## src/rtl/dm_arb_pkg.sv

```systemverilog
// Shared types and constants for the DM port arbiter.
package dm_arb_pkg;

  typedef enum logic [1:0] {
    IDLE = 2'd0,
    OWN0 = 2'd1,
    OWN1 = 2'd2
  } arb_state_e;

  localparam int   DM_WORDS_DEF = 3072;
  localparam logic PORT0        = 1'b0;
  localparam logic PORT1        = 1'b1;

endpackage

```

## src/rtl/dm_port_arbiter_if.sv

```systemverilog
// Requester-side bundle: port 0 (CPU MEM stage) and port 1 (loader/debug).
interface dm_port_arbiter_if #(
  parameter int DATA_W = 32
);
  logic              req_0, req_1;
  logic              we_0, we_1;
  logic              lock_0, lock_1;
  logic [DATA_W-1:0] addr_0, addr_1;
  logic [DATA_W-1:0] wdata_0, wdata_1;
  logic [DATA_W-1:0] pc_0, pc_1;
  logic              gnt_0, gnt_1;
  logic              rvalid_0, rvalid_1;
  logic [DATA_W-1:0] rdata_0, rdata_1;
  logic              err_0, err_1;

  modport master (
    output req_0, req_1, we_0, we_1, lock_0, lock_1,
           addr_0, addr_1, wdata_0, wdata_1, pc_0, pc_1,
    input  gnt_0, gnt_1, rvalid_0, rvalid_1, rdata_0, rdata_1, err_0, err_1
  );

  modport slave (
    input  req_0, req_1, we_0, we_1, lock_0, lock_1,
           addr_0, addr_1, wdata_0, wdata_1, pc_0, pc_1,
    output gnt_0, gnt_1, rvalid_0, rvalid_1, rdata_0, rdata_1, err_0, err_1
  );
endinterface

```

## src/rtl/dm_arb_rr.sv

```systemverilog
// Two-way round-robin picker: a tie goes to the port that did not own last.
// Purely combinational.
module dm_arb_rr (
  input  logic [1:0] req_i,
  input  logic       last_owner_i,
  output logic       winner_o,
  output logic       any_o
);
  assign any_o    = |req_i;
  assign winner_o = (&req_i) ? ~last_owner_i : req_i[1];
endmodule

```

## src/rtl/dm_port_arbiter.sv

```systemverilog
// Two-port arbiter/sequencer in front of the data memory; grant is same-cycle, load data one cycle later.
// Optional address range check enabled by DM_ARB_RANGE_CHECK_EN.
module dm_port_arbiter
  import dm_arb_pkg::*;
#(
  parameter int DATA_W   = 32,
  parameter int DM_WORDS = DM_WORDS_DEF,
  parameter int HOLD_MAX = 4
) (
  input  logic              clk,
  input  logic              reset,
  dm_port_arbiter_if.slave  bus,
  output logic [DATA_W-1:0] dm_add,
  output logic [DATA_W-1:0] dm_data,
  output logic              dm_memW,
  output logic              dm_memR,
  output logic [DATA_W-1:0] dm_pc,
  input  logic [DATA_W-1:0] dm_WB
);
  localparam int                HOLD_W   = $clog2(HOLD_MAX + 1);
  localparam logic [HOLD_W-1:0] HOLD_LIM = HOLD_W'(HOLD_MAX);
  localparam logic [DATA_W-3:0] WORD_LIM = (DATA_W - 2)'(DM_WORDS);

  arb_state_e        state_q, state_d;
  logic [HOLD_W-1:0] hold_q, hold_d;
  logic              last_q;
  logic [1:0]        rvalid_q, err_q;
  logic [DATA_W-1:0] rdata0_q, rdata1_q;

  logic [1:0]        req_v, lock_v, gnt_v;
  logic              rr_win, rr_any, own;
  logic              sel, any_gnt, sel_we, addr_bad, chk_en, rsp;
  logic [DATA_W-1:0] sel_addr, sel_wdata, sel_pc;

  assign req_v  = {bus.req_1, bus.req_0};
  assign lock_v = {bus.lock_1, bus.lock_0};

  dm_arb_rr u_rr (
    .req_i        (req_v),
    .last_owner_i (last_q),
    .winner_o     (rr_win),
    .any_o        (rr_any)
  );

  always_comb begin
    gnt_v   = 2'b00;
    state_d = state_q;
    hold_d  = hold_q;
    own     = (state_q == OWN1);
    case (state_q)
      OWN0, OWN1: begin
        if (req_v[own] && (lock_v[own] || !req_v[~own] || hold_q < HOLD_LIM)) begin
          gnt_v[own] = 1'b1;
          hold_d     = (hold_q == HOLD_LIM) ? HOLD_LIM : hold_q + HOLD_W'(1);
        end else if (lock_v[own]) begin
          // owner holds the lock with no request: keep ownership, other port waits
          hold_d = hold_q;
        end else if (req_v[~own]) begin
          gnt_v[~own] = 1'b1;
          state_d     = own ? OWN0 : OWN1;
          hold_d      = HOLD_W'(1);
        end else begin
          state_d = IDLE;
          hold_d  = '0;
        end
      end
      default: begin
        if (rr_any) begin
          gnt_v[rr_win] = 1'b1;
          state_d       = rr_win ? OWN1 : OWN0;
          hold_d        = HOLD_W'(1);
        end
      end
    endcase
    if (!reset) gnt_v = 2'b00;
  end

`ifdef DM_ARB_RANGE_CHECK_EN
  assign chk_en = 1'b1;
`else
  assign chk_en = 1'b0;
`endif

  assign sel       = gnt_v[1];
  assign any_gnt   = |gnt_v;
  assign sel_addr  = sel ? bus.addr_1  : bus.addr_0;
  assign sel_wdata = sel ? bus.wdata_1 : bus.wdata_0;
  assign sel_pc    = sel ? bus.pc_1    : bus.pc_0;
  assign sel_we    = sel ? bus.we_1    : bus.we_0;
  assign addr_bad  = chk_en && ((sel_addr[1:0] != 2'b00) || (sel_addr[DATA_W-1:2] >= WORD_LIM));

  assign dm_add  = any_gnt ? sel_addr  : '0;
  assign dm_data = any_gnt ? sel_wdata : '0;
  assign dm_pc   = any_gnt ? sel_pc    : '0;
  assign dm_memW = any_gnt &&  sel_we && !addr_bad;
  assign dm_memR = any_gnt && !sel_we && !addr_bad;
  // a rejected access answers like a load so the requester is never left waiting
  assign rsp     = any_gnt && (!sel_we || addr_bad);

  always_ff @(posedge clk) begin
    if (!reset) begin
      state_q  <= IDLE;
      hold_q   <= '0;
      last_q   <= PORT1;
      rvalid_q <= 2'b00;
      err_q    <= 2'b00;
      rdata0_q <= '0;
      rdata1_q <= '0;
    end else begin
      state_q  <= state_d;
      hold_q   <= hold_d;
      if (any_gnt) last_q <= sel;
      rvalid_q <= {rsp && sel, rsp && !sel};
      err_q    <= {rsp && addr_bad && sel, rsp && addr_bad && !sel};
      if (rsp && !sel) rdata0_q <= addr_bad ? '0 : dm_WB;
      if (rsp &&  sel) rdata1_q <= addr_bad ? '0 : dm_WB;
    end
  end

  assign bus.gnt_0    = gnt_v[0];
  assign bus.gnt_1    = gnt_v[1];
  assign bus.rvalid_0 = rvalid_q[0];
  assign bus.rvalid_1 = rvalid_q[1];
  assign bus.err_0    = err_q[0];
  assign bus.err_1    = err_q[1];
  assign bus.rdata_0  = rdata0_q;
  assign bus.rdata_1  = rdata1_q;
endmodule

```

## src/flat_wrapper.sv

```systemverilog
// flat-port wrapper written by rule: the top's interface ports become plain ports
module dm_port_arbiter_flat import dm_arb_pkg::*;
#(
  parameter int DATA_W   = 32,
  parameter int DM_WORDS = DM_WORDS_DEF,
  parameter int HOLD_MAX = 4
)
  (clk, reset, dm_add, dm_data, dm_memW, dm_memR, dm_pc, dm_WB, bus_req_0, bus_req_1, bus_we_0, bus_we_1, bus_lock_0, bus_lock_1, bus_addr_0, bus_addr_1, bus_wdata_0, bus_wdata_1, bus_pc_0, bus_pc_1, bus_gnt_0, bus_gnt_1, bus_rvalid_0, bus_rvalid_1, bus_rdata_0, bus_rdata_1, bus_err_0, bus_err_1);
  dm_port_arbiter_if #(.DATA_W(DATA_W)) bus_i ();
  input  logic clk;
  input  logic reset;
  output logic [DATA_W-1:0] dm_add;
  output logic [DATA_W-1:0] dm_data;
  output logic dm_memW;
  output logic dm_memR;
  output logic [DATA_W-1:0] dm_pc;
  input  logic [DATA_W-1:0] dm_WB;
  input wire logic [$bits(bus_i.req_0)-1:0] bus_req_0;
  input wire logic [$bits(bus_i.req_1)-1:0] bus_req_1;
  input wire logic [$bits(bus_i.we_0)-1:0] bus_we_0;
  input wire logic [$bits(bus_i.we_1)-1:0] bus_we_1;
  input wire logic [$bits(bus_i.lock_0)-1:0] bus_lock_0;
  input wire logic [$bits(bus_i.lock_1)-1:0] bus_lock_1;
  input wire logic [$bits(bus_i.addr_0)-1:0] bus_addr_0;
  input wire logic [$bits(bus_i.addr_1)-1:0] bus_addr_1;
  input wire logic [$bits(bus_i.wdata_0)-1:0] bus_wdata_0;
  input wire logic [$bits(bus_i.wdata_1)-1:0] bus_wdata_1;
  input wire logic [$bits(bus_i.pc_0)-1:0] bus_pc_0;
  input wire logic [$bits(bus_i.pc_1)-1:0] bus_pc_1;
  output wire logic [$bits(bus_i.gnt_0)-1:0] bus_gnt_0;
  output wire logic [$bits(bus_i.gnt_1)-1:0] bus_gnt_1;
  output wire logic [$bits(bus_i.rvalid_0)-1:0] bus_rvalid_0;
  output wire logic [$bits(bus_i.rvalid_1)-1:0] bus_rvalid_1;
  output wire logic [$bits(bus_i.rdata_0)-1:0] bus_rdata_0;
  output wire logic [$bits(bus_i.rdata_1)-1:0] bus_rdata_1;
  output wire logic [$bits(bus_i.err_0)-1:0] bus_err_0;
  output wire logic [$bits(bus_i.err_1)-1:0] bus_err_1;
  assign bus_i.req_0 = bus_req_0;
  assign bus_i.req_1 = bus_req_1;
  assign bus_i.we_0 = bus_we_0;
  assign bus_i.we_1 = bus_we_1;
  assign bus_i.lock_0 = bus_lock_0;
  assign bus_i.lock_1 = bus_lock_1;
  assign bus_i.addr_0 = bus_addr_0;
  assign bus_i.addr_1 = bus_addr_1;
  assign bus_i.wdata_0 = bus_wdata_0;
  assign bus_i.wdata_1 = bus_wdata_1;
  assign bus_i.pc_0 = bus_pc_0;
  assign bus_i.pc_1 = bus_pc_1;
  assign bus_gnt_0 = bus_i.gnt_0;
  assign bus_gnt_1 = bus_i.gnt_1;
  assign bus_rvalid_0 = bus_i.rvalid_0;
  assign bus_rvalid_1 = bus_i.rvalid_1;
  assign bus_rdata_0 = bus_i.rdata_0;
  assign bus_rdata_1 = bus_i.rdata_1;
  assign bus_err_0 = bus_i.err_0;
  assign bus_err_1 = bus_i.err_1;
  dm_port_arbiter #(.DATA_W(DATA_W), .DM_WORDS(DM_WORDS), .HOLD_MAX(HOLD_MAX)) u_core (.clk(clk), .reset(reset), .bus(bus_i), .dm_add(dm_add), .dm_data(dm_data), .dm_memW(dm_memW), .dm_memR(dm_memR), .dm_pc(dm_pc), .dm_WB(dm_WB));
endmodule
```

## config.mk

```make
export PLATFORM = ihp-sg13g2
export DESIGN_NAME = dm_port_arbiter_flat
export DESIGN_NICKNAME = d
export VERILOG_FILES = /design/src/rtl/dm_arb_pkg.sv /design/src/rtl/dm_port_arbiter_if.sv /design/src/rtl/dm_arb_rr.sv /design/src/rtl/dm_port_arbiter.sv /design/src/flat_wrapper.sv
export SDC_FILE = /design/constraint.sdc
export NUM_CORES = 1
export LEC_CHECK = 0
export ABC_CLOCK_PERIOD_IN_PS = 1300
export BUFFER_PORTS_ARGS = -buffer_cell sg13g2_buf_2
export CAP_MARGIN = 20
export CORE_MARGIN = 20
export CORE_UTILIZATION = 47
export CTS_BUF_LIST = sg13g2_buf_16
export DETAILED_ROUTE_END_ITERATION = 8
export HOLD_SLACK_MARGIN = 0.08
export PLACE_DENSITY = 0.89
export SETUP_SLACK_MARGIN = 0.02
export SYNTH_ARGS = -nofsm -noshare
export SYNTH_HDL_FRONTEND = slang
export SYNTH_HIERARCHICAL = 1
export SYNTH_SLANG_ARGS = --single-unit
```

## constraint.sdc

```tcl
create_clock -name clk -period 1.3 [get_ports clk]
set_input_delay 0.065 -clock clk [delete_from_list [all_inputs] [get_ports clk]]
set_output_delay 0.065 -clock clk [all_outputs]
set_load 0.03 [all_outputs]
```

# ---- Word-level counts from Yosys, hierarchy flattened
# Index checks and enable logic that the tools add are counted.
dict set report classes {
  addsub 1
  n_bitwise 2
  n_lt_le_gt_ge 7
  eq_ne 6
  n_reduce_logical 20
  mux 39
}
# operator count
set ops {}
lappend ops {{two-way mux 32 bit} 6}
lappend ops {{two-way mux 2 bit} 13}
lappend ops {{two-way mux 3 bit} 5}
lappend ops {{two-way mux 1 bit} 12}
lappend ops {{logical AND 1 bit} 8}
lappend ops {{< comparator 1 x 2 -> 1 bit, second input constant} 3}
lappend ops {{OR reduction 2 bit} 3}
lappend ops {{inequality test 2 bit, second input constant} 2}
lappend ops {{AND reduction 2 bit} 2}
lappend ops {{adder 3 x 1 -> 3 bit, second input constant} 1}
lappend ops {{demux 1 bit (select 1 bit)} 3}
lappend ops {{== test 3 bit, second input constant} 1}
lappend ops {{greater-or-equal comparator 1 bit, second input constant} 3}
lappend ops {{logical NOT 1 bit} 3}
lappend ops {{< comparator 3 bit, second input constant} 1}
lappend ops {{inequality test 3 x 2 -> 1 bit, second input constant} 1}
lappend ops {{AND reduction 3 bit} 1}
lappend ops {{== test 2 x 1 -> 1 bit, second input constant} 1}
lappend ops {{== test 2 bit, second input constant} 1}
lappend ops {{logical OR 1 bit} 2}
lappend ops {{inverter 1 bit} 2}
lappend ops {{nonzero test 2 bit} 1}
dict set report totals {
  ff_bits 72
}

# ---- Logic depth before layout (Yosys ltp)
# Gate-level depths: netlist of run 1.
dict set report logic_depth {
  depth_word 15
  mapped_depth 10
}

# ---- Hierarchy
# Netlist of run 1, hierarchy kept.
# module seq_area_each_um2 area_per_inst_um2 instances cells_per_inst
set modules_own_cells {}
lappend modules_own_cells {dm_port_arbiter 3527.2 10821.0 1 728}
lappend modules_own_cells {dm_arb_rr 0.0 23.6 1 3}

# ---- Worst setup path before layout of run 1
# Ideal clock, no wire load.
dict set report synth_path {
  path_type {flip-flop to output port}
  startpoint {register u_core.state_q[1]}
  endpoint {output dm_memR}
  path_slack_ps 48
  t_required_ps 1235
  n_path_buf 3
  path_stages_with_launch 10
  arrival_ps 1187
  cell_sequence {dfrbpq_1 -> buf_8 -> nor2b_2 -> nand3_1 -> nand3_1 -> buf_4 -> buf_16 -> nand2_2 -> inv_1 -> a21o_1}
}
dict set report synth_via {
  elab_chain_len 14
  word_cells_on_any_way 33
}
# element line_no
set synth_rtl {}
lappend synth_rtl {{from (decl)} dm_port_arbiter.sv:24} ;# arb_state_e state_q, state_d;
lappend synth_rtl {{from (signal assigned)} dm_port_arbiter.sv:110} ;# state_q <= state_d;
lappend synth_rtl {{== test 2 bit} {dm_port_arbiter.sv:49, dm_port_arbiter.sv:50}}
lappend synth_rtl {{inverter 1 bit} dm_port_arbiter.sv:59} ;# gnt_v[~own] = 1'b1;
lappend synth_rtl {{< comparator 1 x 2 -> 1 bit (implied by the code) / greater-or-equal comparator 1 bit (equally long branches)} dm_port_arbiter.sv:59}
lappend synth_rtl {{logical AND 1 bit (implied by the code)} dm_port_arbiter.sv:59}
lappend synth_rtl {{two-way mux 1 bit (implied by the code)} dm_port_arbiter.sv:59}
lappend synth_rtl {{demux 1 bit (select 1 bit)} dm_port_arbiter.sv:59}
lappend synth_rtl {{two-way mux 2 bit} dm_port_arbiter.sv:58} ;# end else if (req_v[~own]) begin
lappend synth_rtl {{two-way mux 2 bit} dm_port_arbiter.sv:55} ;# end else if (lock_v[own]) begin
lappend synth_rtl {{two-way mux 2 bit} dm_port_arbiter.sv:52} ;# if (req_v[own] && (lock_v[own] || !req_v[~own] || hold_q < HOLD_LIM)) begin
lappend synth_rtl {{two-way mux 2 bit (*)} dm_port_arbiter.sv:50} ;# case (state_q)
lappend synth_rtl {{two-way mux 2 bit (*)} dm_port_arbiter.sv:75} ;# if (!reset) gnt_v = 2'b00;
lappend synth_rtl {{net bus_gnt_1} flat_wrapper.sv:31} ;# output wire logic [$bits(bus_i.gnt_1)-1:0] bus_gnt_1;
lappend synth_rtl {{two-way mux 1 bit} dm_port_arbiter.sv:89} ;# assign sel_we = sel ? bus.we_1 : bus.we_0;
lappend synth_rtl {{logical NOT 1 bit} dm_port_arbiter.sv:96} ;# assign dm_memR = any_gnt && !sel_we && !addr_bad;
lappend synth_rtl {{logical AND 1 bit (*)} dm_port_arbiter.sv:96}
lappend synth_rtl {{to (decl)} flat_wrapper.sv:15} ;# output logic dm_memR;
# The timed path passes the listed nets; every way through them passes the cells marked *. The select of a mux whose other input is x is not followed.

# ---- Worst setup path in the final report of run 1
dict set report layout_path {
  startpoint {register u_core.state_q[0]}
  endpoint {output dm_add[4]}
}
dict set report layout_via {
  elab_chain_len 13
  word_cells_on_any_way 32
}
# element line_no
set layout_rtl {}
lappend layout_rtl {{== test 2 bit} {dm_port_arbiter.sv:49, dm_port_arbiter.sv:50}}
lappend layout_rtl {{inverter 1 bit} dm_port_arbiter.sv:59}
lappend layout_rtl {{< comparator 1 x 2 -> 1 bit (implied by the code) / greater-or-equal comparator 1 bit (equally long branches)} dm_port_arbiter.sv:59}
lappend layout_rtl {{logical AND 1 bit (implied by the code)} dm_port_arbiter.sv:59}
lappend layout_rtl {{two-way mux 1 bit (implied by the code)} dm_port_arbiter.sv:59}
lappend layout_rtl {{demux 1 bit (select 1 bit)} dm_port_arbiter.sv:59}
lappend layout_rtl {{two-way mux 2 bit} dm_port_arbiter.sv:58}
lappend layout_rtl {{two-way mux 2 bit} dm_port_arbiter.sv:55}
lappend layout_rtl {{two-way mux 2 bit} dm_port_arbiter.sv:52}
lappend layout_rtl {{two-way mux 2 bit (*)} dm_port_arbiter.sv:50}
lappend layout_rtl {{two-way mux 2 bit (*)} dm_port_arbiter.sv:75}
lappend layout_rtl {{two-way mux 32 bit / OR reduction 2 bit (equally long branches)} {dm_port_arbiter.sv:86, dm_port_arbiter.sv:85}}
lappend layout_rtl {{two-way mux 32 bit (*)} dm_port_arbiter.sv:92} ;# assign dm_add = any_gnt ? sel_addr : '0;
lappend layout_rtl {{to (decl)} flat_wrapper.sv:12} ;# output logic [DATA_W-1:0] dm_add;
# Mark *: on every way between the ends. The rest lies on a longest branch, timed or not. The select of a mux whose other input is x is not followed.

==> metrics.txt, run 1 <==
initial core utilization roughly half; Critical Path Start Type flop; final net count ~1600; number of remaining DRC errors 0; Metal3 WL a little over 20 mm; final instance area 18840 sq um; area of the core 22360 sq um; DP Cell Count 1277; number of placed I/O pins 400; maximum vdd ir drop 25.57 mV; mean post-synth cell area between 10 and 15 sq um; Worst Skew around 6.2 ps; max-fanout violation count 1; CP Class reg2out; core occupancy in the finished layout approximately 84%; maximum buffer depth of the clock tree 2; uppermost layer routed Metal5; kind of end point of the critical path output port; post-route ant nets 0; horizontal die dimension approximately 190 um; PwrDens a little over 500 nW/um^2; signed area change from the synthesized netlist to the final layout 73.68%; outcome finished with violations; Metal4 WL post-DR 7.432 mm; antenna fix cells 0; flop2flop setup slack -240 ps; clock root cell buf_16; number of well taps 0; path type of the worst min-delay path in2reg; CTS H-tree lvls 4; max-capacitance violation count 0; number of global-route vias before repair between 8000 and 9000; number of synthesized register bits about 70; worst path required time 1240 ps; distinct cell type count after synthesis 30; sequence of cells on the critical path buf_2 -> nand2b_1 -> nand3_1 -> nand3_1 -> buf_8 -> buf_16 -> buf_16 -> and3_1 -> a21o_2 -> buf_8; minimum clock period 1575 ps; most common cell after layout, fill and taps aside buf_2; # clock sinks slightly above 70; hpwl dp about 36 mm; number of failing setup endpoints in the final timing report approximately 130; total overflow reported by the global router 0; failing checks fanout limit, setup timing; hold_ws approximately 220 ps; sequential cell area fraction in the yosys report between 30 and 40%; total routed wire length on the Metal2 layer 25.40 mm; fraction of layout instances using a drive strength above 1 a little under two fifths; highest attainable clock frequency 0.6350 GHz; antenna violations before repair 0; First DRT Iteration DRCs ~1200; vias a little over 9000; number of buffers added on ports approximately 400; DIE HEIGHT between 150 and 200 um; Synth Instances around 730; worst path setup slack after routing -274.8 ps; row count 39; unrepaired setup endpoints after global routing yes; cell with the largest stage delay on the worst path dfrbpq_2; Period Utilization, post-route 121.1%; placer congestion estimate ~0.7; clock tree from TritonCTS done; Final Max Slew Viols 0; Clock Latency Late Sink approximately 220 ps; number of hold-slack violations in the final timing report 0; slowest stage delay, CP around 200 ps; warning count from the yosys run 5; detailed-route vias per instance slightly below 7; total length of routed wires ~54 mm; global routing usage summed across all routing layers between 15 and 20%; global-route wire length before repair slightly above 70 mm; length of the first detailed-routing pass in iterations 5; clock-pin slew reported for the worst setup and hold paths after clock tree synthesis 20 ps; worst slew pin tran about 220 ps; largest fanout on the critical path 8; top library cells by usage in the layout, fill and taps aside buf_2 (331), buf_1 (125), and3_1 (96), a21o_1 (96), buf_8 (78); post-detailed-route wirelength per cell 39.22 um; Slew HR ~90%; largest net degree at the start of global routing 17; cell area after technology mapping 10840 sq um; total placed instance area roughly 15000 sq um; cts bufs inserted 17; fillcell total just over 700; data arrival time at the worst-slack endpoint approximately 1500 ps; area of the die between 30000 and 40000 sq um; Cell Count, Final, Fillers Out 1366; LEAKAGE about 460 nW
## Yosys cell counts (all sizes together)
cell type	count	share of area [%]
a21o	98	11
a21oi	38	3.2
a221oi	3	0.40
a22oi	1	0.10
and2	5	0.42
and3	97	11
buf	97	11
dfrbpq	72	33
inv	7	0.35
mux2	1	0.17
mux4	1	0.35
nand2	37	2.5
nand2b	5	0.42
nand3	76	6.4
nand3b	4	0.47
nand4	65	6.5
nor2	11	0.74
nor2b	6	0.57
nor3	2	0.17
o21ai	38	3.2
or2	1	0.084
or3	64	7.5
tiehi	1	0.067
tielo	1	0.067
## per-layer routing
layer / global-route usage [%] / vias to the layer above
Metal5: 0 / -
Metal4: 2.897 / 23
Metal3: 25.10 / 956
Metal2: 46.50 / 4407
Metal1: - / 3942
## final timing paths
kind,from,end,depth (start not counted)
worst min register to register,u_core/bus.rdata_1[31]$_SDFFE_PN0P_,u_core/bus.rdata_1[31]$_SDFFE_PN0P_,2
worst max-delay path,u_core/state_q[0]$_SDFFE_PN0P_,dm_add[4],10
worst min-delay path,bus_we_1,u_core/bus.rdata_1[15]$_SDFFE_PN0P_,4
worst max register to register,u_core/state_q[0]$_SDFFE_PN0P_,u_core/bus.rdata_0[8]$_SDFFE_PN0P_,13
## per-stage QoR
step	worst slack, ps	setup TNS, ps	total power [W]
detailed placement	-75.29	-2681	0.005863
global placement	-0.7723	-0.7723	0.005808
floorplan	47.81	0	0.004894
CTS	-188.5	-15510	0.009345
finish	-274.8	-25870	0.009675
global route	-352.8	-34980	0.009927
## sequential cells by signal, indices dropped and copies added, names as in the netlist
register            flops
u_core/bus.rdata_0     32
u_core/bus.rdata_1     32
u_core/hold_q           3
u_core/last_q           1
u_core/rvalid_q         2
u_core/state_q          2
## layout make-up
class / instances / area [sq um] / area share, %
multi-input cells: 553 / 6113 / 32.45
tie cells: 74 / 537.1 / 2.851
flip-flops and latches: 72 / 3534 / 18.77
inverters: 7 / 38.10 / 0.2023
clock inverters: 8 / 43.55 / 0.2312
repair buffers: 635 / 7798 / 41.40
clock buffers: 17 / 771.1 / 4.094
## logic make-up after synthesis
group / after synthesis / synth area share [%]
DFF: 72 / 32.52
buffers and inverters: 104 / 11.38
muxes: 2 / 0.5187
and+or+nand+nor: 373 / 37.11
AOI/OAI and AO/OA: 178 / 18.34
other: 2 / 0.1338
## critical path: cells and delay by family, from the launching register on
kind	cells	cell delay (ps)
AND/OR/NAND/NOR	4	420
AO/OA/AOI/OAI	1	160
buffers and inverters	5	500
flip-flops	1	200
## timing repair
action	4_1_cts	5_1_grt
pin swaps	76	33
hold buffers	32	0
cloned	0	0
endpoints found under the hold margin	32	0
setup buffers	37	17
endpoints found under the setup margin	150	165
gates resized for setup	222	39
## report_power, final
part / internal (W) / switching (W) / total (W)
registers: 0.00327 / 0.000109 / 0.00338
logic: 0.00180 / 0.00180 / 0.00359
clock network: 0.00190 / 0.000804 / 0.00271
total: 0.00697 / 0.00271 / 0.00968
No activity file was read; power rests on OpenSTA's default activity.
==> run 2: changes to the inputs <==
--- a/config.mk
+++ b/config.mk
@@ -5,15 +5,16 @@
 export SDC_FILE = /design/constraint.sdc
 export NUM_CORES = 1
 export LEC_CHECK = 0
+export ABC_AREA = 1
 export ABC_CLOCK_PERIOD_IN_PS = 1300
 export BUFFER_PORTS_ARGS = -buffer_cell sg13g2_buf_2
 export CAP_MARGIN = 20
 export CORE_MARGIN = 20
-export CORE_UTILIZATION = 47
+export CORE_UTILIZATION = 45
 export CTS_BUF_LIST = sg13g2_buf_16
 export DETAILED_ROUTE_END_ITERATION = 8
 export HOLD_SLACK_MARGIN = 0.08
-export PLACE_DENSITY = 0.89
+export PLACE_DENSITY = 0.9
 export SETUP_SLACK_MARGIN = 0.02
 export SYNTH_ARGS = -nofsm -noshare
 export SYNTH_HDL_FRONTEND = slang
==> run 2 against run 1 <==
The run now fails in 5_1_grt. Synthesized area decreased by 15%. Synthesized cell count up 4.2%.
==> metrics.txt, run 2 <==
maximum buffer depth of the clock tree 2 (unchanged); mux share of post-synthesis cell area 0% (-0.52 points); XOR/XNOR share of the synthesized area 0% (unchanged); number of placed I/O pins 400 (unchanged); grt repair worst endpoint dm_add[26]; cell area after technology mapping 9241 sq um (-15%); horizontal die dimension 183.3 um (-4.5%); row count 37 (-5.1%); biggest area contributors in the synthesized netlist dfrbpq_1 (38%), nand2_1 (24%), a21oi_1 (9.9%), nand3_1 (4.1%), o21ai_1 (3.6%); DIE HEIGHT 183.3 um (-4.5%); Synth Instances 762 (+4.2%); stage reached 5_1_grt; placer congestion estimate 0.6866 (-0.99%); clock root cell buf_16; CTS H-tree lvls 4 (unchanged); simple logic cell fraction of the synthesized area 36.91% (-0.20 points); synthesized-area fraction occupied by ao, oa, aoi and oai cells 14.23% (-4.1 points); # clock sinks 72 (unchanged); hpwl dp 31.62 mm (-13%); cts bufs inserted 17 (unchanged); prevailing post-synth register cell dfrbpq_1; leading cell types by count after synthesis nand2_1 (301), a21oi_1 (101), dfrbpq_1 (72), inv_1 (44), nand3_1 (42); initial core utilization 46.19% (-2.3 points); worst endpoint kind after the last repair output port; run-stopping error [ERROR DPL-0033] detailed placement checks failed during check placement.; antenna violations before repair 0; largest net degree at the start of global routing 17; cell type with the highest aggregate area in the netlist dfrbpq_1; total placed instance area 14830 sq um (-3.0%); Synth top area share 38.17% (+5.6 points); sequential cell area fraction in the yosys report 38.17% (+5.6 points); number of synthesized register bits 72 (unchanged); outcome aborted with a tool error; number of buffers added on ports 397 (unchanged); warning count from the yosys run 5 (unchanged); distinct cell type count after synthesis 27 (-10%); count leader, synth nand2_1; mean post-synth cell area 12.13 sq um (-18%); largest family of logic cells by synthesized area simple AND/OR/NAND/NOR gates
-- run 2: cell count changes after synthesis, moves of 37 or more --
cell	delta
nand2_1	+265
a21o_1	-97
and3_1	-96
nand4_1	-65
or3_1	-64
a21oi_1	+63
inv_1	+37
-- run 2: cell families after synthesis --
group | count (synthesis)
other | 2
buffers and inverters | 109
and+or+nand+nor | 436
DFF | 72
AOI/OAI and AO/OA | 143
-- run 2: per-stage QoR --
stage               worst slack [ps]  TNS [ps]  cells
detailed placement            -339.7    -43030   1304
CTS                           -382.7    -50060   1427
floorplan                     -84.18     -6553    834
global placement              -204.1    -25800   1304
-- run 2: repair_timing --
item	4_1_cts
setup buffers	66
hold buffers	33
pin swaps	17
endpoints found under the setup margin	172
gates resized for setup	294
hold endpoints to repair	34
==> run 3: changes to the inputs <==
--- a/config.mk
+++ b/config.mk
@@ -10,12 +10,9 @@
 export BUFFER_PORTS_ARGS = -buffer_cell sg13g2_buf_2
 export CAP_MARGIN = 20
 export CORE_MARGIN = 20
-export CORE_UTILIZATION = 45
-export CTS_BUF_LIST = sg13g2_buf_16
+export CORE_UTILIZATION = 35
 export DETAILED_ROUTE_END_ITERATION = 8
-export HOLD_SLACK_MARGIN = 0.08
-export PLACE_DENSITY = 0.9
-export SETUP_SLACK_MARGIN = 0.02
+export PLACE_DENSITY_LB_ADDON = 0.15
 export SYNTH_ARGS = -nofsm -noshare
 export SYNTH_HDL_FRONTEND = slang
 export SYNTH_HIERARCHICAL = 1
==> run 3 against run 2 <==
The flow now finishes, with violations (fanout limit, setup timing). Synthesized cell count did not move. Synthesized area did not move.
==> metrics.txt, run 3 <==
Cell Count, Final, Fillers Out roughly 1400; reg2reg end u_core/bus.rdata_1[14]$_SDFFE_PN0P_; Slew HR 91.81%; Worst Skew 8.113 ps; sequential cell area fraction in the yosys report 38.17% (unchanged); XOR/XNOR share of the synthesized area 0% (unchanged); synthesized-area fraction occupied by ao, oa, aoi and oai cells 14.23% (unchanged); Clock Latency Late Sink just under 300 ps; number of global-route vias before repair approximately 7200; top library cells by usage in the layout, fill and taps aside buf_2 (319), nand2_1 (255), buf_8 (161); clock-pin slew reported for the worst setup and hold paths after clock tree synthesis roughly 30 ps; maximum buffer depth of the clock tree 2 (unchanged); max-fanout violation count 1; post-detailed-route wirelength per cell about 29 um; CTS H-tree lvls 4 (unchanged); cell count of the worst hold path 3; leading cell types by count after synthesis nand2_1 (301), a21oi_1 (101), dfrbpq_1 (72), inv_1 (44), nand3_1 (42); data arrival time at the worst-slack endpoint 1880 ps; clock root cell buf_8; mean post-synth cell area 12.13 sq um (unchanged); total overflow reported by the global router 0; Metal4 WL post-DR 1.632 mm; row count 42 (+14%); minimum clock period roughly 1900 ps; placer congestion estimate 0.7424 (+8.1%); number of failing setup endpoints in the final timing report 172; CP Class reg2out; Worst R2R Path Depth 18; LEAKAGE 642.6 nW; # clock sinks 72 (unchanged); detailed-route vias per instance about 5.2; total length of routed wires 40.67 mm; PwrDens 833.4 nW/um^2; Metal3 WL roughly 17 mm; vias around 7400; First DRT Iteration DRCs 430; signed area change from the synthesized netlist to the final layout 111.9%; maximum vdd ir drop between 40 and 50 mV; Metal2 track demand over resource in global routing between 30% and 40%; max-capacitance violation count 0; Final Max Slew Viols 0; flop2flop setup slack -400 ps; largest family of logic cells by synthesized area simple AND/OR/NAND/NOR gates; path type of the worst min-delay path in2reg; largest fanout on the critical path 7; worst path setup slack after routing -646.3 ps; Reg2Reg Launch Point u_core/state_q[1]$_SDFFE_PN0P_; biggest area contributors in the synthesized netlist dfrbpq_1 (38%), nand2_1 (24%), a21oi_1 (9.9%), nand3_1 (4.1%), o21ai_1 (3.6%); largest net degree at the start of global routing 17; Critical Path Start Type flop; worst slack at placement -423.1 ps (-83.32 ps); hpwl dp 31.35 mm (-0.85%); highest attainable clock frequency approximately 0.51 GHz; cell area after technology mapping 9241 sq um (unchanged); simple logic cell fraction of the synthesized area 36.91% (unchanged); distinct cell type count after synthesis 27 (unchanged); mux share of post-synthesis cell area 0% (unchanged); worst slew pin tran slightly above 200 ps; Period Utilization, post-route 149.7%; number of well taps 0; GRT Metal4 Usage less than 1%; failing checks fanout limit, setup timing; number of remaining DRC errors 0; total routed wire length on the Metal2 layer 21.85 mm; cell type with the highest aggregate area in the netlist dfrbpq_1; number of synthesized register bits 72 (unchanged); global-route wire length before repair about 58 mm; post-route ant nets 0; most used routing layer in global routing Metal2; outcome finished with violations; DIE HEIGHT 202.5 um (+10%); worst path required time between 1000 and 1500 ps; number of hold-slack violations in the final timing report 0; Synth top area share 38.17% (unchanged); fraction of layout instances using a drive strength above 1 around 50%; number of placed I/O pins 400 (unchanged); antenna violations before repair 0; clock tree from TritonCTS done; area of the core roughly 26000 sq um; number of buffers added on ports 397 (unchanged); DP Cell Count 1308 (+0.31%); Hold Startpoint reset; area of the die 41000 sq um; final net count ~1600; cts bufs inserted 17 (unchanged); most common cell after layout, fill and taps aside buf_2; global routing Metal3 resource utilization around a fifth; unrepaired setup endpoints after global routing yes; fillcell total approximately 1100; prevailing post-synth register cell dfrbpq_1; count leader, synth nand2_1; warning count from the yosys run 5 (unchanged); kind of end point of the critical path output port; Synth Instances 762 (unchanged); antenna fix cells 0; hold-critical path endpoint u_core/hold_q[2]$_SDFFE_PN0P_; initial core utilization 35.88% (-10 points); length of the first detailed-routing pass in iterations 4; global routing usage summed across all routing layers 12.81%; horizontal die dimension 202.5 um (+10%)
## run 3: cell counts after synthesis
Identical to the previous run, type by type.
## run 3: stage by stage
stage               area (sq um)  hold WS (ps)  util, %  setup TNS (ps)  power [W]
floorplan                  10590         157.7        -           -6553   0.007494
global placement           15060         235.6    58.48          -30220    0.01006
detailed placement         15070         237.9    58.51          -38520    0.01012
CTS                        19260         33.86    74.78          -55220    0.01573
global route               19580         54.83    76.04         -110280    0.01695
finish                     19580         46.67    76.04          -85700    0.01632
## run 3: cell type report
type,count,area (sq um),area share [%]
multi-input cells,579,5485,28.01
flip-flops and latches,72,3531,18.03
inverters,48,290.3,1.482
repair buffers,613,8949,45.69
tie cells,74,537.1,2.742
clock buffers,17,749.3,3.826
clock inverters,8,43.55,0.2223
## run 3: how the worst max path moves through the flow
stage / from / cells after the start / slack, ps / endpoint
2_1_floorplan: u_core/state_q[1]$_SDFFE_PN0P_ / 17 / -80 / dm_data[18]
3_3_place_gp: u_core/state_q[1]$_SDFFE_PN0P_ / 14 / -270 / u_core/bus.rdata_0[12]$_SDFFE_PN0P_
3_5_place_dp: u_core/state_q[1]$_SDFFE_PN0P_ / 15 / -420 / dm_pc[17]
4_1_cts: u_core/state_q[1]$_SDFFE_PN0P_ / 17 / -480 / dm_data[10]
5_1_grt: u_core/state_q[0]$_SDFFE_PN0P_ / 17 / -800 / dm_data[10]
6_report: u_core/state_q[1]$_SDFFE_PN0P_ / 17 / -650 / dm_add[7]
## run 3: worst max-delay path, stage by stage, from the launching register on
cell	delay (ps)
dfrbpq_2	220
inv_4	30
nor2_2	90
nand2_2	80
nand2_2	40
nand3_1	150
nand2_2	70
buf_2	90
nand2_2	50
nand2_2	50
nand2_2	70
buf_8	90
inv_8	30
buf_4	130
buf_8	100
nand2_1	70
a21oi_2	110
buf_8	110
## run 3: cells by family after synthesis
logic type | Yosys count
AO/OA/AOI/OAI | 143
other | 2
AND/OR/NAND/NOR | 436
buffers and inverters | 109
flip-flops | 72
## run 3: report_power, final
| part | internal, W | switching (W) | total (W) |
|---|---|---|---|
| registers | 0.00350 | 0.000135 | 0.00363 |
| clock network | 0.00186 | 0.000771 | 0.00263 |
| logic | 0.00555 | 0.00451 | 0.0101 |
| total | 0.0109 | 0.00541 | 0.0163 |
## run 3: layer usage
metal | up-vias | share of wire (%)
Metal1 | 3682 | -
Metal2 | 3441 | 54
Metal3 | 231 | 42
Metal4 | 2 | 4.0
Metal5 | - | 0.034
## run 3: repair_timing
item,in CTS,in global routing
resized for setup,320,59
endpoints found under the setup margin,170,172
pin swaps,29,19
hold buffers,32,0
setup buffers,58,28
endpoints found under the hold margin,32,0
==> run 4: changes to the inputs <==
--- a/config.mk
+++ b/config.mk
@@ -10,10 +10,9 @@
 export BUFFER_PORTS_ARGS = -buffer_cell sg13g2_buf_2
 export CAP_MARGIN = 20
 export CORE_MARGIN = 20
-export CORE_UTILIZATION = 35
+export CORE_UTILIZATION = 45
 export DETAILED_ROUTE_END_ITERATION = 8
 export PLACE_DENSITY_LB_ADDON = 0.15
 export SYNTH_ARGS = -nofsm -noshare
 export SYNTH_HDL_FRONTEND = slang
-export SYNTH_HIERARCHICAL = 1
 export SYNTH_SLANG_ARGS = --single-unit
==> run 4 against run 3 <==
The run still ends with fanout limit, setup timing unresolved. Clock power up 4%. Largest power group unchanged. First-iteration DRC count rose to 3.1 times the previous value. Worst hold slack worse by 16 ps. Fmax down 5.6%. Critical path depth unchanged.
==> metrics.txt, run 4 <==
outcome finished with violations; failing checks fanout limit, setup timing; cell type with the highest aggregate area in the netlist dfrbpq_1; number of buffers added on ports 397 (unchanged); max-fanout violation count 1 (unchanged); worst path required time 1240 ps (about the same); biggest area contributors in the synthesized netlist dfrbpq_1 (38%), nand2_1 (23%), a21oi_1 (10%), nand2b_2 (4.8%), buf_8 (3.8%); vias 9318 (+27%); Overall Power 0.01711 W (+4.8%); Period Utilization, post-route 158.6% (+8.9 points); hpwl dp 31.46 mm (+0.34%); simple logic cell fraction of the synthesized area 37.44% (+0.53 points); LEAKAGE 373.3 nW (-42%); largest net degree at the start of global routing 17 (unchanged); kind of end point of the critical path output port; largest family of logic cells by synthesized area simple AND/OR/NAND/NOR gates; placer congestion estimate 0.6372 (-14%); global routing usage summed across all routing layers 18.20% (+5.4 points); clock-pin slew reported for the worst setup and hold paths after clock tree synthesis 30 ps (about the same); Total Negative Setup Slacks -103950 ps (-18250 ps); worst slew pin tran 215.2 ps (+9.874 ps); CP Class reg2out; highest attainable clock frequency 0.4851 GHz (-5.6%); maximum buffer depth of the clock tree 2 (unchanged); First DRT Iteration DRCs 1350 (+210%); prevailing post-synth register cell dfrbpq_1; post-detailed-route wirelength per cell 41.81 um (+45%); final net count 1620 (-1.0%); count leader, synth nand2_1; signed area change from the synthesized netlist to the final layout 107.6%; Synth top area share 37.59% (-0.58 points); most common cell after layout, fill and taps aside buf_2; minimum clock period 2062 ps (+115.3 ps); Critical Path Start Type flop; max-capacitance violation count 0 (unchanged); DIE HEIGHT 184.4 um (-8.9%); mux share of post-synthesis cell area 0.1934% (+0.19 points); largest fanout on the critical path 6 (-1); clock root cell buf_8; final instance area 19480 sq um (-0.55%); total length of routed wires 58.28 mm (+43%); Final Max Slew Viols 0 (unchanged); total overflow reported by the global router 0 (unchanged); sequential cell area fraction in the yosys report 37.59% (-0.58 points); number of hold-slack violations in the final timing report 0 (unchanged); leading cell types by count after synthesis nand2_1 (303), a21oi_1 (106), dfrbpq_1 (72), inv_1 (43), nand3_1 (38); CTS H-tree lvls 4 (unchanged); horizontal die dimension 184.4 um (-8.9%); number of failing setup endpoints in the final timing report 172 (unchanged); # clock sinks 72 (unchanged); number of synthesized register bits 72 (unchanged); cell area after technology mapping 9382 sq um (+1.5%); row count 37 (-12%); total placed instance area 15110 sq um (+0.29%); antenna fix cells 0 (unchanged); distinct cell type count after synthesis 23 (-15%); length of the first detailed-routing pass in iterations 5 (+1); maximum vdd ir drop 17.41 mV (-63%); data arrival time at the worst-slack endpoint 2000 ps (+120 ps); unrepaired setup endpoints after global routing yes; number of global-route vias before repair 7909 (+9.2%); top library cells by usage in the layout, fill and taps aside buf_2 (329), nand2_1 (237), buf_8 (137); global-route wire length before repair 67.01 mm (+15%); cts bufs inserted 17 (unchanged); area of the die 34000 sq um (-17%); path type of the worst min-delay path in2reg; number of remaining DRC errors 0 (unchanged); Synth Instances 754 (-1.0%); warning count from the yosys run 1 (-4); Clock Latency Late Sink 300 ps (about the same); number of well taps 0 (unchanged); mean post-synth cell area 12.44 sq um (+2.6%); worst path setup slack after routing -761.6 ps (-115.3 ps); antenna violations before repair 0 (unchanged); PwrDens 878.6 nW/um^2 (+5.4%); fillcell total 262 (-76%); post-route ant nets 0 (unchanged); number of placed I/O pins 400 (unchanged); area of the core 20140 sq um (-22%); clock tree from TritonCTS done; Slew HR 91.42% (-0.39 points); XOR/XNOR share of the synthesized area 0% (unchanged); DP Cell Count 1309 (+0.076%); initial core utilization 46.59% (+11 points); Cell Count, Final, Fillers Out 1394 (-1.2%); detailed-route vias per instance 6.684 (+28%); fraction of layout instances using a drive strength above 1 53.73% (+3.6 points); Worst Skew 7.963 ps (-0.1495 ps); synthesized-area fraction occupied by ao, oa, aoi and oai cells 14.10% (-0.14 points)
-- run 4: changes by cell type after synthesis, sizes merged, moves of 2 or more --
cell	previous run	this run
a21oi	102	108
nand3	42	38
a22oi	2	0
inv	48	46
nor2	14	12
nor2b	36	34
o21ai	37	35
-- run 4: layout make-up --
cell class | instances | area, sq um | area share, %
clock buffers | 17 | 749.3 | 3.847
clock inverters | 8 | 43.55 | 0.2236
inverters | 46 | 270.3 | 1.388
multi-input cells | 574 | 5672 | 29.12
flip-flops and latches | 72 | 3531 | 18.13
tie cells | 74 | 537.1 | 2.757
repair buffers | 603 | 8675 | 44.54
-- run 4: worst paths after layout --
| kind | slack [ps] | end | start | depth (start not counted) |
|---|---|---|---|---|
| setup / recovery | -760 | dm_add[7] | u_core.state_q[0]$_SDFFE_PN0P_ | 17 |
| setup reg to reg | -640 | u_core.bus.rdata_0[16]$_SDFFE_PN0P_ | u_core.state_q[0]$_SDFFE_PN0P_ | 18 |
| hold reg to reg | 310 | u_core.bus.rdata_1[8]$_SDFFE_PN0P_ | u_core.bus.rdata_1[8]$_SDFFE_PN0P_ | 2 |
| hold / removal | 30 | u_core.last_q$_SDFFE_PN1P_ | reset | 2 |
-- run 4: per-layer routing --
metal   track usage, %  vias up  wire length, um
Metal4           3.754       25            11160
Metal3           24.15     1178            20620
Metal1               -     3646                -
Metal2           48.20     4469            26120
Metal5         0.07277        -              378
-- run 4: critical path, stage by stage, from the launching register on --
cell	delay, ps
dfrbpq_2	200
inv_4	40
nand3_1	150
nand2_2	80
nand3_1	110
buf_4	120
nand2_2	50
buf_1	80
nand2_2	50
nand2_2	40
nand2_2	60
a21oi_2	100
nor2_2	80
buf_8	100
buf_8	90
buf_1	100
a21oi_2	120
buf_8	120
-- run 4: kinds of logic (layout without fill, tap and decap cells) --
kind of cell	after synthesis	count (layout)
buffers and inverters	106	674
flip-flops	72	72
AND/OR/NAND/NOR	429	429
AO/OA/AOI/OAI	144	144
other	2	74
multiplexers	1	1
-- run 4: per-stage QoR --
stage / worst slack, ps / util (%) / hold slack [ps]
after floorplan: -65.68 / - / 164.1
after global placement: -194.6 / 75.01 / 235.7
after detailed placement: -373.2 / 75.05 / 241.3
after CTS: -513.7 / 91.60 / 10.17
after global routing: -813.5 / 96.71 / 11.74
final: -761.6 / 96.71 / 30.99
-- run 4: timing repair --
item,in CTS,in global routing
hold endpoints to repair,32,0
setup buffers,25,16
gates resized for setup,253,123
pin swaps,16,16
hold buffers,32,0
cloned,0,0
endpoints found under the setup margin,170,172
-- run 4: report_power, final --
part	total [W]	switching, W	internal (W)
clock network	0.00274	0.000885	0.00186
registers	0.00373	0.000196	0.00354
logic	0.0106	0.00529	0.00535
total	0.0171	0.00637	0.0107
